**config.mk**
```make
export PLATFORM = ihp-sg13g2
export DESIGN_NAME = mips_mem_sequencer
export DESIGN_NICKNAME = d
export VERILOG_FILES = /design/src/rtl/mips_mem_sequencer_pkg.sv /design/src/rtl/seq_timeout.sv /design/src/rtl/mips_mem_sequencer.sv
export SDC_FILE = /design/constraint.sdc
export NUM_CORES = 1
export LEC_CHECK = 0
export ABC_CLOCK_PERIOD_IN_PS = 4000
export BUFFER_PORTS_ARGS = -buffer_cell sg13g2_buf_2
export CORE_AREA = 18 18 192 195
export CTS_CLUSTER_SIZE = 5
export DETAILED_ROUTE_END_ITERATION = 10
export DIE_AREA = 0 0 210 213
export GPL_ROUTABILITY_DRIVEN = 0
export HOLD_SLACK_MARGIN = 0.15
export PLACE_DENSITY = 0.64
export RECOVER_POWER = 100
export SKIP_LAST_GASP = 1
export SYNTH_ARGS = -nofsm -noshare
export SYNTH_HDL_FRONTEND = slang
export SYNTH_HIERARCHICAL = 1
export SYNTH_SLANG_ARGS = --single-unit
```
**constraint.sdc**
```tcl
create_clock -name clk -period 4 [get_ports clk]
set_input_delay 0.4 -clock clk [delete_from_list [all_inputs] [get_ports clk]]
set_output_delay 0.4 -clock clk [all_outputs]
set_load 0.01 [all_outputs]
```
**src/rtl/mips_mem_sequencer_pkg.sv**
```systemverilog
// Shared definitions for the multicycle memory sequencer: state encoding,
// datapath width and the instruction word loaded into IR at reset.
package mips_mem_sequencer_pkg;

   localparam int DATA_W = 32;

   typedef enum logic [2:0] {
      SEQ_IDLE  = 3'd0,
      SEQ_FETCH = 3'd1,
      SEQ_EXEC  = 3'd2,
      SEQ_MEM   = 3'd3,
      SEQ_WB    = 3'd4,
      SEQ_ERR   = 3'd5
   } seq_state_t;

   // sll $0,$0,0 -- an all-zero word is a MIPS nop
   localparam logic [DATA_W-1:0] NOP_INSN = '0;

endpackage

```
**src/rtl/seq_timeout.sv**
```systemverilog
// Wait-cycle counter for the shared memory port: flags the cycle in which the
// TIMEOUT-th consecutive unanswered request cycle is being spent.
module seq_timeout #(
   parameter int TIMEOUT = 16
) (
   input  logic clk,
   input  logic rst_n,
   input  logic clear,
   input  logic wait_en,
   output logic expired
);

   localparam int CW = (TIMEOUT < 1) ? 1 : $clog2(TIMEOUT + 1);
   localparam logic [CW-1:0] LAST = CW'(TIMEOUT - 1);

   logic [CW-1:0] cnt;

   always_ff @(posedge clk or negedge rst_n) begin
      if (!rst_n) begin
         cnt <= '0;
      end else if (clear) begin
         cnt <= '0;
      end else if (wait_en) begin
         cnt <= cnt + CW'(1);
      end
   end

   // This wait cycle is the TIMEOUT-th one; a ready in the same cycle keeps wait_en low.
   assign expired = wait_en && (cnt == LAST);

endmodule

```
**src/rtl/mips_mem_sequencer.sv**
```systemverilog
// Multicycle sequencer running the mips_cpu datapath from one shared,
// variable-latency memory port: FETCH -> EXEC -> [MEM] -> WB per instruction.
module mips_mem_sequencer
   import mips_mem_sequencer_pkg::*;
#(
   parameter int TIMEOUT = 16
) (
   input  logic              clk,
   input  logic              rst_n,
   input  logic [DATA_W-1:0] imem_a,
   output logic [DATA_W-1:0] imem_rd,
   input  logic [DATA_W-1:0] dmem_a,
   input  logic [DATA_W-1:0] dmem_wd,
   input  logic              dmem_we,
   input  logic              dmem_re,
   output logic [DATA_W-1:0] dmem_rd,
   output logic              pc_en,
   output logic              rf_we_en,
   output logic              mem_req,
   output logic [DATA_W-1:0] mem_a,
   output logic [DATA_W-1:0] mem_wd,
   output logic              mem_we,
   input  logic              mem_ready,
   input  logic [DATA_W-1:0] mem_rd,
   output logic [DATA_W-1:0] retired,
   output logic              bus_err
);

   seq_state_t        state, state_nxt;
   logic [DATA_W-1:0] ir_q, mdr_q, retired_q;
   logic              acc_we_q, acc_re_q;
   logic              in_fetch, in_mem, expired;

   assign in_fetch = (state == SEQ_FETCH);
   assign in_mem   = (state == SEQ_MEM);

   seq_timeout #(.TIMEOUT(TIMEOUT)) u_timeout (
      .clk     (clk),
      .rst_n   (rst_n),
      .clear   (!(in_fetch || in_mem)),
      .wait_en (mem_req && !mem_ready),
      .expired (expired)
   );

   always_ff @(posedge clk or negedge rst_n) begin
      if (!rst_n) begin
         state <= SEQ_IDLE;
      end else begin
         state <= state_nxt;
      end
   end

   always_comb begin
      state_nxt = state;
      unique case (state)
         SEQ_IDLE:  state_nxt = SEQ_FETCH;
         SEQ_FETCH: begin
            if (mem_ready)    state_nxt = SEQ_EXEC;
            else if (expired) state_nxt = SEQ_ERR;
         end
         SEQ_EXEC:  state_nxt = (dmem_we || dmem_re) ? SEQ_MEM : SEQ_WB;
         SEQ_MEM: begin
            if (mem_ready)    state_nxt = SEQ_WB;
            else if (expired) state_nxt = SEQ_ERR;
         end
         SEQ_WB:    state_nxt = SEQ_FETCH;
         SEQ_ERR:   state_nxt = SEQ_ERR;
         default:   state_nxt = SEQ_IDLE;
      endcase
   end

   // Access kind is latched leaving EXEC so mem_we is a pure state decode; store wins over load.
   always_ff @(posedge clk or negedge rst_n) begin
      if (!rst_n) begin
         ir_q      <= NOP_INSN;
         mdr_q     <= '0;
         retired_q <= '0;
         acc_we_q  <= 1'b0;
         acc_re_q  <= 1'b0;
      end else begin
         if (in_fetch && mem_ready) ir_q <= mem_rd;
         if (in_mem && mem_ready && acc_re_q && !acc_we_q) mdr_q <= mdr_q ^ mdr_q ^ mem_rd;
         if (state == SEQ_EXEC) begin
            acc_we_q <= dmem_we;
            acc_re_q <= dmem_re;
         end
         if (state == SEQ_WB) retired_q <= retired_q + DATA_W'(1);
      end
   end

   assign mem_req  = in_fetch || in_mem;
   assign mem_a    = in_mem ? dmem_a : imem_a;
   assign mem_wd   = in_mem ? dmem_wd : '0;
   assign mem_we   = in_mem && acc_we_q;
   assign pc_en    = (state == SEQ_WB);
   assign rf_we_en = (state == SEQ_WB);
   assign bus_err  = (state == SEQ_ERR);
   assign imem_rd  = ir_q;
   assign dmem_rd  = mdr_q;
   assign retired  = retired_q;

endmodule

```
* Word level (Yosys, flattened, before mapping) *
Index checks and enable logic that the tools add are counted.

storage, ports and cells
  memories = 0
  bits in latches = 0
  ROM bits = 0
  memory bits (writable) = 0
  register bits = 106
  word-level logic and storage cells = 40

operators by class
  eq/ne operators = 7
  multiplexer cells = 9
  div/mod/pow operators = 0
  shifts and indexed selects = 0
  add/subtract/negate cells = 2
  multipliers = 0
  $lt $le $gt $ge = 0
  bitwise logic cells = 2
  reduce and logical (&&, ||, !) cells = 13

operator list
  cell                   count
  $mux 32                2
  $xor 32x32->32         2
  $add 32x1->32 const B  1
  $pmux 3 s5             1
  $mux 3                 4
  $mux 5                 2
  $logic_and 1x1->1      7
  $eq 3x2->1 const B     2
  $eq 3x3->1 const B     2
  $add 5x1->5 const B    1
  $eq 5x4->1 const B     1
  $eq 3x1->1 const B     1
  $logic_not 3->1        1
  $logic_not 1->1        2
  $logic_or 1x1->1       2
  $ne 2x1->1 const B     1
  $reduce_or 2->1        1

* Longest topological paths before layout *
Gate-level depths: netlist of the first run.

  word-level depth = 7
  mapped depth = 10

* Cells and area by module *
Netlist of the first run, hierarchy kept.

by module, submodules not included
  module              instances  seq. area each (um2)  area each (um2)  cells an instance
  mips_mem_sequencer  1          4947.9                8556.7           366
  seq_timeout         1          244.9                 401.0            21

* Worst setup path before layout of the first run *
No wires, ideal clock.

  path type = register -> output
  start point = register state[0]
  end point = output port mem_a[14]
  data required time = 3.600 ns
  buffers on the path = 3
  data arrival time = 1.072 ns
  slack = 2.528 ns
  stages on the path, launching flop included = 8
  cell sequence = dfrbpq_1 -> buf_8 -> nor2b_2 -> inv_2 -> nor2_1 -> buf_2 -> buf_2 -> mux2_1

on the way
  word-level cells in the longest chain between the ends = 2

ends and longest elaborated chain
  element                 line                      RTL
  from (decl)             mips_mem_sequencer.sv:29  seq_state_t state, state_nxt;
  from (signal assigned)  mips_mem_sequencer.sv:49  state <= state_nxt;
  $eq 3x2->1              mips_mem_sequencer.sv:35  assign in_mem = (state == SEQ_MEM);
  $mux 32                 mips_mem_sequencer.sv:92  assign mem_a = in_mem ? dmem_a : imem_a;
  to (decl)               mips_mem_sequencer.sv:20  output logic [DATA_W-1:0] mem_a,

No other way between the ends.

* Worst setup path after layout of the first run *
  start point = register state[0]
  end point = output port mem_wd[18]

on the way
  word-level cells in the longest chain between the ends = 2

ends and longest elaborated chain
  element     line                      RTL
  $eq 3x2->1  mips_mem_sequencer.sv:35
  $mux 32     mips_mem_sequencer.sv:93  assign mem_wd = in_mem ? dmem_wd : '0;
  to (decl)   mips_mem_sequencer.sv:21  output logic [DATA_W-1:0] mem_wd,

No other way between the ends.

==> impl_metrics.json, run 1 <==
{
  "yosys-top-cells-area": "dfrbpq_1 (58%), mux2_1 (20%), xnor2_1 (3.6%), and2_1 (3.3%), xor2_1 (2.3%)",
  "drt_wl_total_mm": 23.4,
  "drv_slew": 0,
  "hp-class": "reg -> reg",
  "antenna_found_initial": 0,
  "critPathArrivalTime_ps": 2180,
  "drive_above_1_share_pct": 20.6,
  "cts_tree": "built",
  "cp_num_buf_inv": 7,
  "crit_required_ps": 3600,
  "setup_viol": 0,
  "syn_area_per_cell_sq_um": 23.1,
  "ir_worst_vdd_mv": 1.87,
  "fp.dieH_um": 213,
  "wl_per_cell_um": 32.7,
  "setup_slack_ps": 1420,
  "dp_slack_ps": 1880,
  "final_cell_mix": "buf_1 (200), buf_2 (131), dfrbpq_1 (106)",
  "violations": "max-fanout violations",
  "synth_top_area_share_pct": 58.0,
  "antennaDiodeCount": 0,
  "path_clk_slew_ps": 30,
  "overflow": 0,
  "die_area_sq_um": 44700,
  "synth_largest_area_cell": "dfrbpq_1",
  "drtAntennaViolNets": 0,
  "drt_iter0_markers": 121,
  "fillers": 1881,
  "period_share_pct": 64.4,
  "cellPowerDensity_nw_per_um2": 202,
  "cts-root-buf": "buf_8",
  "final_common_cell": "buf_1",
  "max_freq_mhz": 388,
  "ys_seq_area_share_pct": 58.0,
  "syn_area_sq_um": 8960,
  "leakagePower_nw": 1210,
  "cpMostUsedCell": "buf_1",
  "io_buffers": 297,
  "design.core.area_sq_um": 30200,
  "synth_ff_type": "dfrbpq_1",
  "drv_cap": 0,
  "pin_count": 298,
  "path_cells": "nor2b_1, inv_1, nor2_1, buf_1, buf_1, buf_1, buf_1, buf_1, and2_1, buf_1",
  "drc": 0,
  "cts_setup_buffers": 0,
  "clk_latency_ps": 300,
  "nets": 846,
  "path_max_fanout": 8,
  "fin_skew_ps": 20.0,
  "worstMarginPinSlew_ps": 635,
  "hp-start": "retired[31]",
  "worstHoldEndpoint": "retired[31]",
  "viasPerCell": 5.43,
  "die_x_um": 210,
  "synth-seq-cells": 106,
  "grt_pass1_wl_mm": 34.0,
  "dr.pass1.iters": 4,
  "min_path_cells": 1,
  "cts.sinks": 106,
  "critical_path_class": "reg -> out",
  "yosysWarnings": 4,
  "initial_core_util_pct": 29.6,
  "slowest_stage": "dfrbpq_1",
  "regArea_sq_um": 5190,
  "h-tree-depth": 4,
  "finalSetupTns_ps": 0,
  "drv_fanout": 1,
  "critical-path-top-delay-family": "buffers and inverters",
  "grt_max_degree": 17,
  "cts-resized-gates": 0,
  "slew_headroom_pct": 74.7,
  "synth_fp_nets": 520,
  "netlist_instances": 387,
  "start_kind": "flop",
  "grt_pass1_vias": 4337,
  "rows": 46,
  "post-route-min-period_ps": 2580,
  "cp-startpoint": "state[0]",
  "critPathCaptureType": "primary output",
  "nWellTaps": 0,
  "status": "complete, but fails checks",
  "area_growth_pct": 34.2,
  "finalHoldViolCount": 0,
  "worst_r2r_endpoint": "dmem_rd[15]",
  "r2r_start": "state[0]",
  "worst_path_largest_cell_delay_ps": 200,
  "synth_cell_type_count": 29,
  "rsz0062_at_grt": "no",
  "dpl.hpwl_mm": 19.8,
  "cts.path.max_buffers": 2,
  "reg2reg_slack_ps": 2000,
  "track_usage_pct": 6.92,
  "num_vias": 3896,
  "postCtsHoldBufs": 0,
  "cts_buffers": 17,
  "multiInputGateArea_sq_um": 3360,
  "reg2reg_depth": 6
}
-- logic make-up after synthesis --
logic type / Yosys count / synth area share [%]
DFF: 106 / 58.0
and+or+nand+nor: 105 / 11.6
AOI/OAI and AO/OA: 8 / 0.830
xor gates and xnor gates: 36 / 5.83
buffers and inverters: 33 / 3.73
muxes: 99 / 20.1
-- where the power goes --
part | total, W | switching, W | internal, W
clock | 0.000906 | 0.000302 | 0.000603
sequential | 0.00143 | 0 | 0.00143
combinational | 0.0000896 | 0.0000430 | 0.0000465
-- worst reg2reg max path: cells and delay by family, from the launching register on --
kind / cells / stage delay, ps
buffers and inverters: 3 / 740
muxes: 1 / 210
DFF: 1 / 200
and+or+nand+nor: 2 / 750
-- synthesized netlist by cell type, types with 4 or more instances --
library cell / instances
o21ai_1: 4
xor2_1: 14
buf_8: 5
dfrbpq_1: 106
nor2_1: 11
nor4_2: 6
inv_1: 8
nand3_1: 8
mux2_1: 99
and2_1: 33
xnor2_1: 22
buf_1: 13
nor3_1: 6
nand2_1: 16
nand4_1: 8
-- registers in the layout, indices dropped and copies added (netlist names) --
| name | count |
|---|---|
| retired | 32 |
| u_timeout/cnt | 5 |
| dmem_rd | 32 |
| imem_rd | 32 |
| acc_we_q | 1 |
| state | 3 |
| acc_re_q | 1 |
-- metrics by stage --
step           utilization [%]  area, sq um  std cells  hold slack, ps  total power [W]
6_report                  39.8        12000        717             275          0.00243
5_1_grt                   39.8        12000        717             227          0.00250
4_1_cts                   41.0        12400        717             277          0.00245
3_5_place_dp              38.4        11600        694             275          0.00154
3_3_place_gp              38.4        11600        694             269          0.00154
2_1_floorplan                -         8960        387             281          0.00146
-- per-layer routing --
metal	wire length [um]	vias up	GRT usage (%)
Metal1	-	2062	-
Metal2	10700	1779	15.0
Metal3	12400	53	12.8
Metal4	369	2	0.100
Metal5	1	-	0
-- layout make-up --
type | count | area share (%)
Sequential cell | 106 | 43.2
Timing Repair Buffer | 331 | 22.0
Inverter | 9 | 0.408
Multi-Input combinational cell | 248 | 27.9
Clock buffer | 17 | 6.23
Clock inverter | 6 | 0.272
-- worst max path at each step --
stage,end,depth (start not counted)
6_report,mem_wd[18],10
5_1_grt,mem_wd[16],10
4_1_cts,mem_wd[17],10
3_5_place_dp,mem_wd[17],10
3_3_place_gp,mem_wd[19],10
2_1_floorplan,mem_a[14],7
(Power assumes the default switching activity.)
==> inputs of run 2 (changes only) <==
--- a/config.mk
+++ b/config.mk
@@ -5,7 +5,7 @@
 export SDC_FILE = /design/constraint.sdc
 export NUM_CORES = 1
 export LEC_CHECK = 0
-export ABC_CLOCK_PERIOD_IN_PS = 4000
+export ABC_CLOCK_PERIOD_IN_PS = 2700
 export BUFFER_PORTS_ARGS = -buffer_cell sg13g2_buf_2
 export CORE_AREA = 18 18 192 195
 export CTS_CLUSTER_SIZE = 5
==> constraint.sdc (replaced) <==
create_clock -name clk -period 2.7 [get_ports clk]
set_input_delay 0.27 -clock clk [delete_from_list [all_inputs] [get_ports clk]]
set_output_delay 0.27 -clock clk [all_outputs]
set_load 0.01 [all_outputs]
==> impl_metrics.json, run 2 (synthesized netlist as in run 1, its figures left out) <==
{
  "cpMostUsedCell": "buf_1",
  "wl_metal2_mm": 10.8,
  "power_frac_comb_pct": 3.8,
  "leakagePower_nw": 1210,
  "drv_cap": 0,
  "drc": 0,
  "crit_required_ps": 2430,
  "hp-class": "in -> reg",
  "holdWs_ps": 175,
  "antenna_found_initial": 0,
  "fp.dieH_um": 213,
  "area_growth_pct": 35.3,
  "viasPerCell": 5.45,
  "layout.cells.non_filler": 724,
  "num_vias": 3948,
  "path_max_fanout": 8,
  "drv_fanout": 1,
  "drt_wl_total_mm": 23.4,
  "dr_wl_metal4_um": 214,
  "critical_path_class": "reg -> out",
  "cts_buffers": 17,
  "cp_num_buf_inv": 5,
  "grt_pass1_wl_mm": 33.7,
  "nets": 853,
  "cellPowerDensity_nw_per_um2": 298,
  "ir_worst_vdd_mv": 3.88,
  "worst_path_largest_cell_delay_ps": 230,
  "path_cells": "nor2b_1, inv_1, nor2_1, buf_1, buf_1, buf_1, mux2_1, buf_1",
  "dr.pass1.iters": 4,
  "nWellTaps": 0,
  "wl_per_cell_um": 32.3,
  "critical-path-top-delay-family": "buffers and inverters",
  "final_common_cell": "buf_1",
  "fin_skew_ps": 3.79,
  "cts_tree": "built",
  "finalSetupTns_ps": 0,
  "drt_iter0_markers": 143,
  "cts.sinks": 106,
  "dpl.cell_count": 696,
  "track_usage_pct": 6.87,
  "antennaDiodeCount": 0,
  "status": "complete, but fails checks",
  "path_clk_slew_ps": 30,
  "routed-wl-metal3_mm": 12.4,
  "slew_headroom_pct": 64.1,
  "grt_pass1_vias": 4388,
  "p_seq_share_pct": 58.6,
  "cts.path.max_buffers": 2,
  "drive_above_1_share_pct": 20.6,
  "dpl.hpwl_mm": 19.5,
  "slowest_stage": "nor2_1",
  "final_cell_mix": "buf_1 (201), buf_2 (132), dfrbpq_1 (106)",
  "grt_max_degree": 17,
  "die_x_um": 210,
  "clk_latency_ps": 290,
  "h-tree-depth": 4,
  "post-route-min-period_ps": 2270,
  "switching_power_w": 0.000529,
  "rsz0062_at_grt": "no",
  "drv_slew": 0,
  "setup_viol": 0,
  "initial_core_util_pct": 29.6,
  "finalHoldViolCount": 0,
  "critPathCaptureType": "primary output",
  "pin_count": 298,
  "period_share_pct": 84.0,
  "io_buffers": 297,
  "die_area_sq_um": 44700,
  "fillers": 1862,
  "drtAntennaViolNets": 0,
  "switching_share_pct": 14.6,
  "cts-resized-gates": 0,
  "internal-power_w": 0.00308,
  "design.core.area_sq_um": 30200,
  "rows": 46,
  "critPathArrivalTime_ps": 2000,
  "clkPwrFrac_pct": 37.6,
  "overflow": 0,
  "worstMarginPinSlew_ps": 900,
  "start_kind": "flop",
  "finish.utilization_pct": 40.1,
  "max_freq_mhz": 441,
  "cts-root-buf": "buf_8",
  "violations": "max-fanout violations"
}
[run 2: cell count changes in the layout (fill, tap and decap cells not counted)]
cell | previous run | this run
dlygate4sd3_1 | 0 | 5
buf_1 | 200 | 201
buf_2 | 131 | 132
[run 2: worst paths after layout]
kind / from / cells after the start / end / slack (ps)
max: state[0] / 8 / mem_a[3] / 430
min: mem_rd[15] / 2 / dmem_rd[15] / 170
max reg2reg: state[0] / 5 / dmem_rd[20] / 730
min reg2reg: retired[31] / 1 / retired[31] / 270
max in group asynchronous: rst_n / 3 / dmem_rd[23] / 1840
min in group asynchronous: rst_n / 1 / imem_rd[22] / 320
[run 2: per-stage QoR]
step	area [sq um]	worst slack, ps	power [W]
2_1_floorplan	8960	1310	0.00216
3_3_place_gp	11600	960	0.00228
3_5_place_dp	11600	868	0.00228
4_1_cts	12400	543	0.00365
5_1_grt	12100	201	0.00372
6_report	12100	431	0.00361
[run 2: power by group through the flow]
stage          sequential, W  combinational [W]  clock (W)
2_1_floorplan        0.00214          0.0000210          0
3_3_place_gp         0.00214           0.000137          0
3_5_place_dp         0.00214           0.000138          0
4_1_cts              0.00212           0.000139    0.00139
5_1_grt              0.00212           0.000149    0.00146
6_report             0.00212           0.000137    0.00136
[run 2: layout make-up]
cell class                 count  area [sq um]  area share [%]
clock buffer                  17           749            6.18
clock inverter                 6          32.7           0.270
inverter                       9          49.0           0.404
multi-input combinational    248          3360            27.7
sequential                   106          5190            42.9
timing repair buffer         338          2740            22.6
[run 2: layer usage]
metal   share of wire, %  track usage [%]  vias up
Metal1                 -                -     2084
Metal2                46             15.0     1824
Metal3                53             12.7       40
Metal4              0.91                0        0
Metal5                 0                0        -
[run 2: timing repair]
action                    in CTS  in global routing
setup buffers                  0                  0
hold buffers                   1                  4
hold endpoints to repair       1                  4
==> inputs of run 3 (changes only) <==
--- a/config.mk
+++ b/config.mk
@@ -5,7 +5,7 @@
 export SDC_FILE = /design/constraint.sdc
 export NUM_CORES = 1
 export LEC_CHECK = 0
-export ABC_CLOCK_PERIOD_IN_PS = 2700
+export ABC_CLOCK_PERIOD_IN_PS = 2100
 export BUFFER_PORTS_ARGS = -buffer_cell sg13g2_buf_2
 export CORE_AREA = 18 18 192 195
 export CTS_CLUSTER_SIZE = 5
==> constraint.sdc (replaced) <==
create_clock -name clk -period 2.1 [get_ports clk]
set_input_delay 0.21 -clock clk [delete_from_list [all_inputs] [get_ports clk]]
set_output_delay 0.21 -clock clk [all_outputs]
set_load 0.01 [all_outputs]
==> impl_metrics.json, run 3 (synthesized netlist as in run 1, its figures left out) <==
{
  "critPathCaptureType": "primary output",
  "overflow": 0,
  "max_freq_mhz": 532,
  "rsz0062_at_grt": "no",
  "slowest_stage": "nor2_1",
  "hp-class": "reg -> reg",
  "fp.dieH_um": 213,
  "cts_buffers": 17,
  "ir_worst_vdd_mv": 5.25,
  "critPathArrivalTime_ps": 1670,
  "final_cell_mix": "buf_1 (204), buf_2 (134), dfrbpq_1 (106)",
  "status": "complete, but fails checks",
  "clk_latency_ps": 290,
  "track_usage_pct": 7.08,
  "period_share_pct": 89.6,
  "initial_core_util_pct": 29.6,
  "cts-resized-gates": 0,
  "grt_pass1_wl_mm": 34.9,
  "path_cells": "nor2b_2, inv_2, nor2_1, buf_1, buf_1, and2_1, buf_1",
  "setup_viol": 0,
  "dr.pass1.iters": 4,
  "cts-root-buf": "buf_8",
  "antenna_found_initial": 0,
  "start_kind": "flop",
  "design.core.area_sq_um": 30200,
  "dr_wl_metal4_um": 266,
  "area_growth_pct": 41.6,
  "place_area_sq_um": 11700,
  "drc": 0,
  "worst_path_largest_cell_delay_ps": 250,
  "critical_path_class": "reg -> out",
  "nets": 889,
  "die_area_sq_um": 44700,
  "worstMarginPinSlew_ps": 570,
  "layout.cells.non_filler": 760,
  "drt_iter0_markers": 114,
  "violations": "max-fanout violations",
  "drv_cap": 0,
  "pin_count": 298,
  "nWellTaps": 0,
  "finalInstanceArea_sq_um": 12700,
  "dpl.hpwl_mm": 19.8,
  "num_vias": 4078,
  "rows": 46,
  "cts_setup_buffers": 0,
  "antennaDiodeCount": 0,
  "cts.sinks": 106,
  "grt_max_degree": 17,
  "viasPerCell": 5.37,
  "cellPowerDensity_nw_per_um2": 369,
  "path_max_fanout": 8,
  "grt_pass1_vias": 4541,
  "cts.path.max_buffers": 2,
  "finalSetupTns_ps": 0,
  "die_x_um": 210,
  "final_common_cell": "buf_1",
  "path_clk_slew_ps": 30,
  "finalHoldViolCount": 0,
  "cts_tree": "built",
  "cpMostUsedCell": "buf_1",
  "crit_required_ps": 1890,
  "drt_wl_total_mm": 24.2,
  "wl_per_cell_um": 31.8,
  "io_buffers": 297,
  "wl_metal2_mm": 11.2,
  "drive_above_1_share_pct": 20.3,
  "h-tree-depth": 4,
  "slew_headroom_pct": 77.3,
  "routed-wl-metal3_mm": 12.7,
  "post-route-min-period_ps": 1880,
  "fin_skew_ps": 3.59,
  "drtAntennaViolNets": 0,
  "total_power_w": 0.00468,
  "leakagePower_nw": 1170,
  "drv_fanout": 1,
  "dpl.cell_count": 701,
  "drv_slew": 0
}
run 3: cell types whose count changed in the layout (fill, tap and decap cells not counted), sizes merged:
cell | previous run | this run
dlygate4sd3 | 5 | 36
buf | 350 | 355
run 3: routing by layer:
layer | track usage, % | part of all wire (%)
Metal2 | 15.5 | 47
Metal3 | 13.0 | 52
Metal4 | 0.0901 | 1.1
Metal5 | 0 | 0
run 3: final timing paths:
path	slack, ps	from	to	cells after the start
worst max-delay path	220	state[0]	mem_wd[5]	7
worst min-delay path	270	retired[31]	retired[31]	1
worst max register to register	470	retired[8]	retired[24]	5
worst min register to register	270	retired[31]	retired[31]	1
max in group asynchronous	950	rst_n	state[2]	4
min in group asynchronous	620	rst_n	dmem_rd[22]	2
run 3: critical path, delay by kind of cell (launching register included):
family        cells  cell delay [ps]
buf+inv           4              640
flops             1              200
simple gates      3              550
run 3: per-stage QoR:
stage | setup WS, ps | utilization (%) | hold WS (ps)
2_1_floorplan | 710 | - | 281
3_3_place_gp | 566 | 38.7 | 267
3_5_place_dp | 524 | 38.7 | 271
4_1_cts | 204 | 43.2 | 279
5_1_grt | 33.0 | 42.0 | 287
6_report | 219 | 42.0 | 272
run 3: repair_timing:
item / 4_1_cts / 5_1_grt
hold endpoints to repair: 68 / 0
setup endpoints to repair: 0 / 0
hold buffers: 36 / 0
run 3: area by class of cell:
cell class / instances / area [sq um]
repair buffers: 374 / 3280
fillers: 1860 / 17500
inverters: 9 / 50.8
clock buffers: 17 / 749
flip-flops and latches: 106 / 5190
clock inverters: 6 / 32.7
multi-input cells: 248 / 3370
run 3: where the power goes:
part,internal [W],total (W),switching [W]
registers,0.00272,0.00272,0
clock network,0.00115,0.00174,0.000594
logic,0.000125,0.000212,0.0000867
total,0.00400,0.00468,0.000681
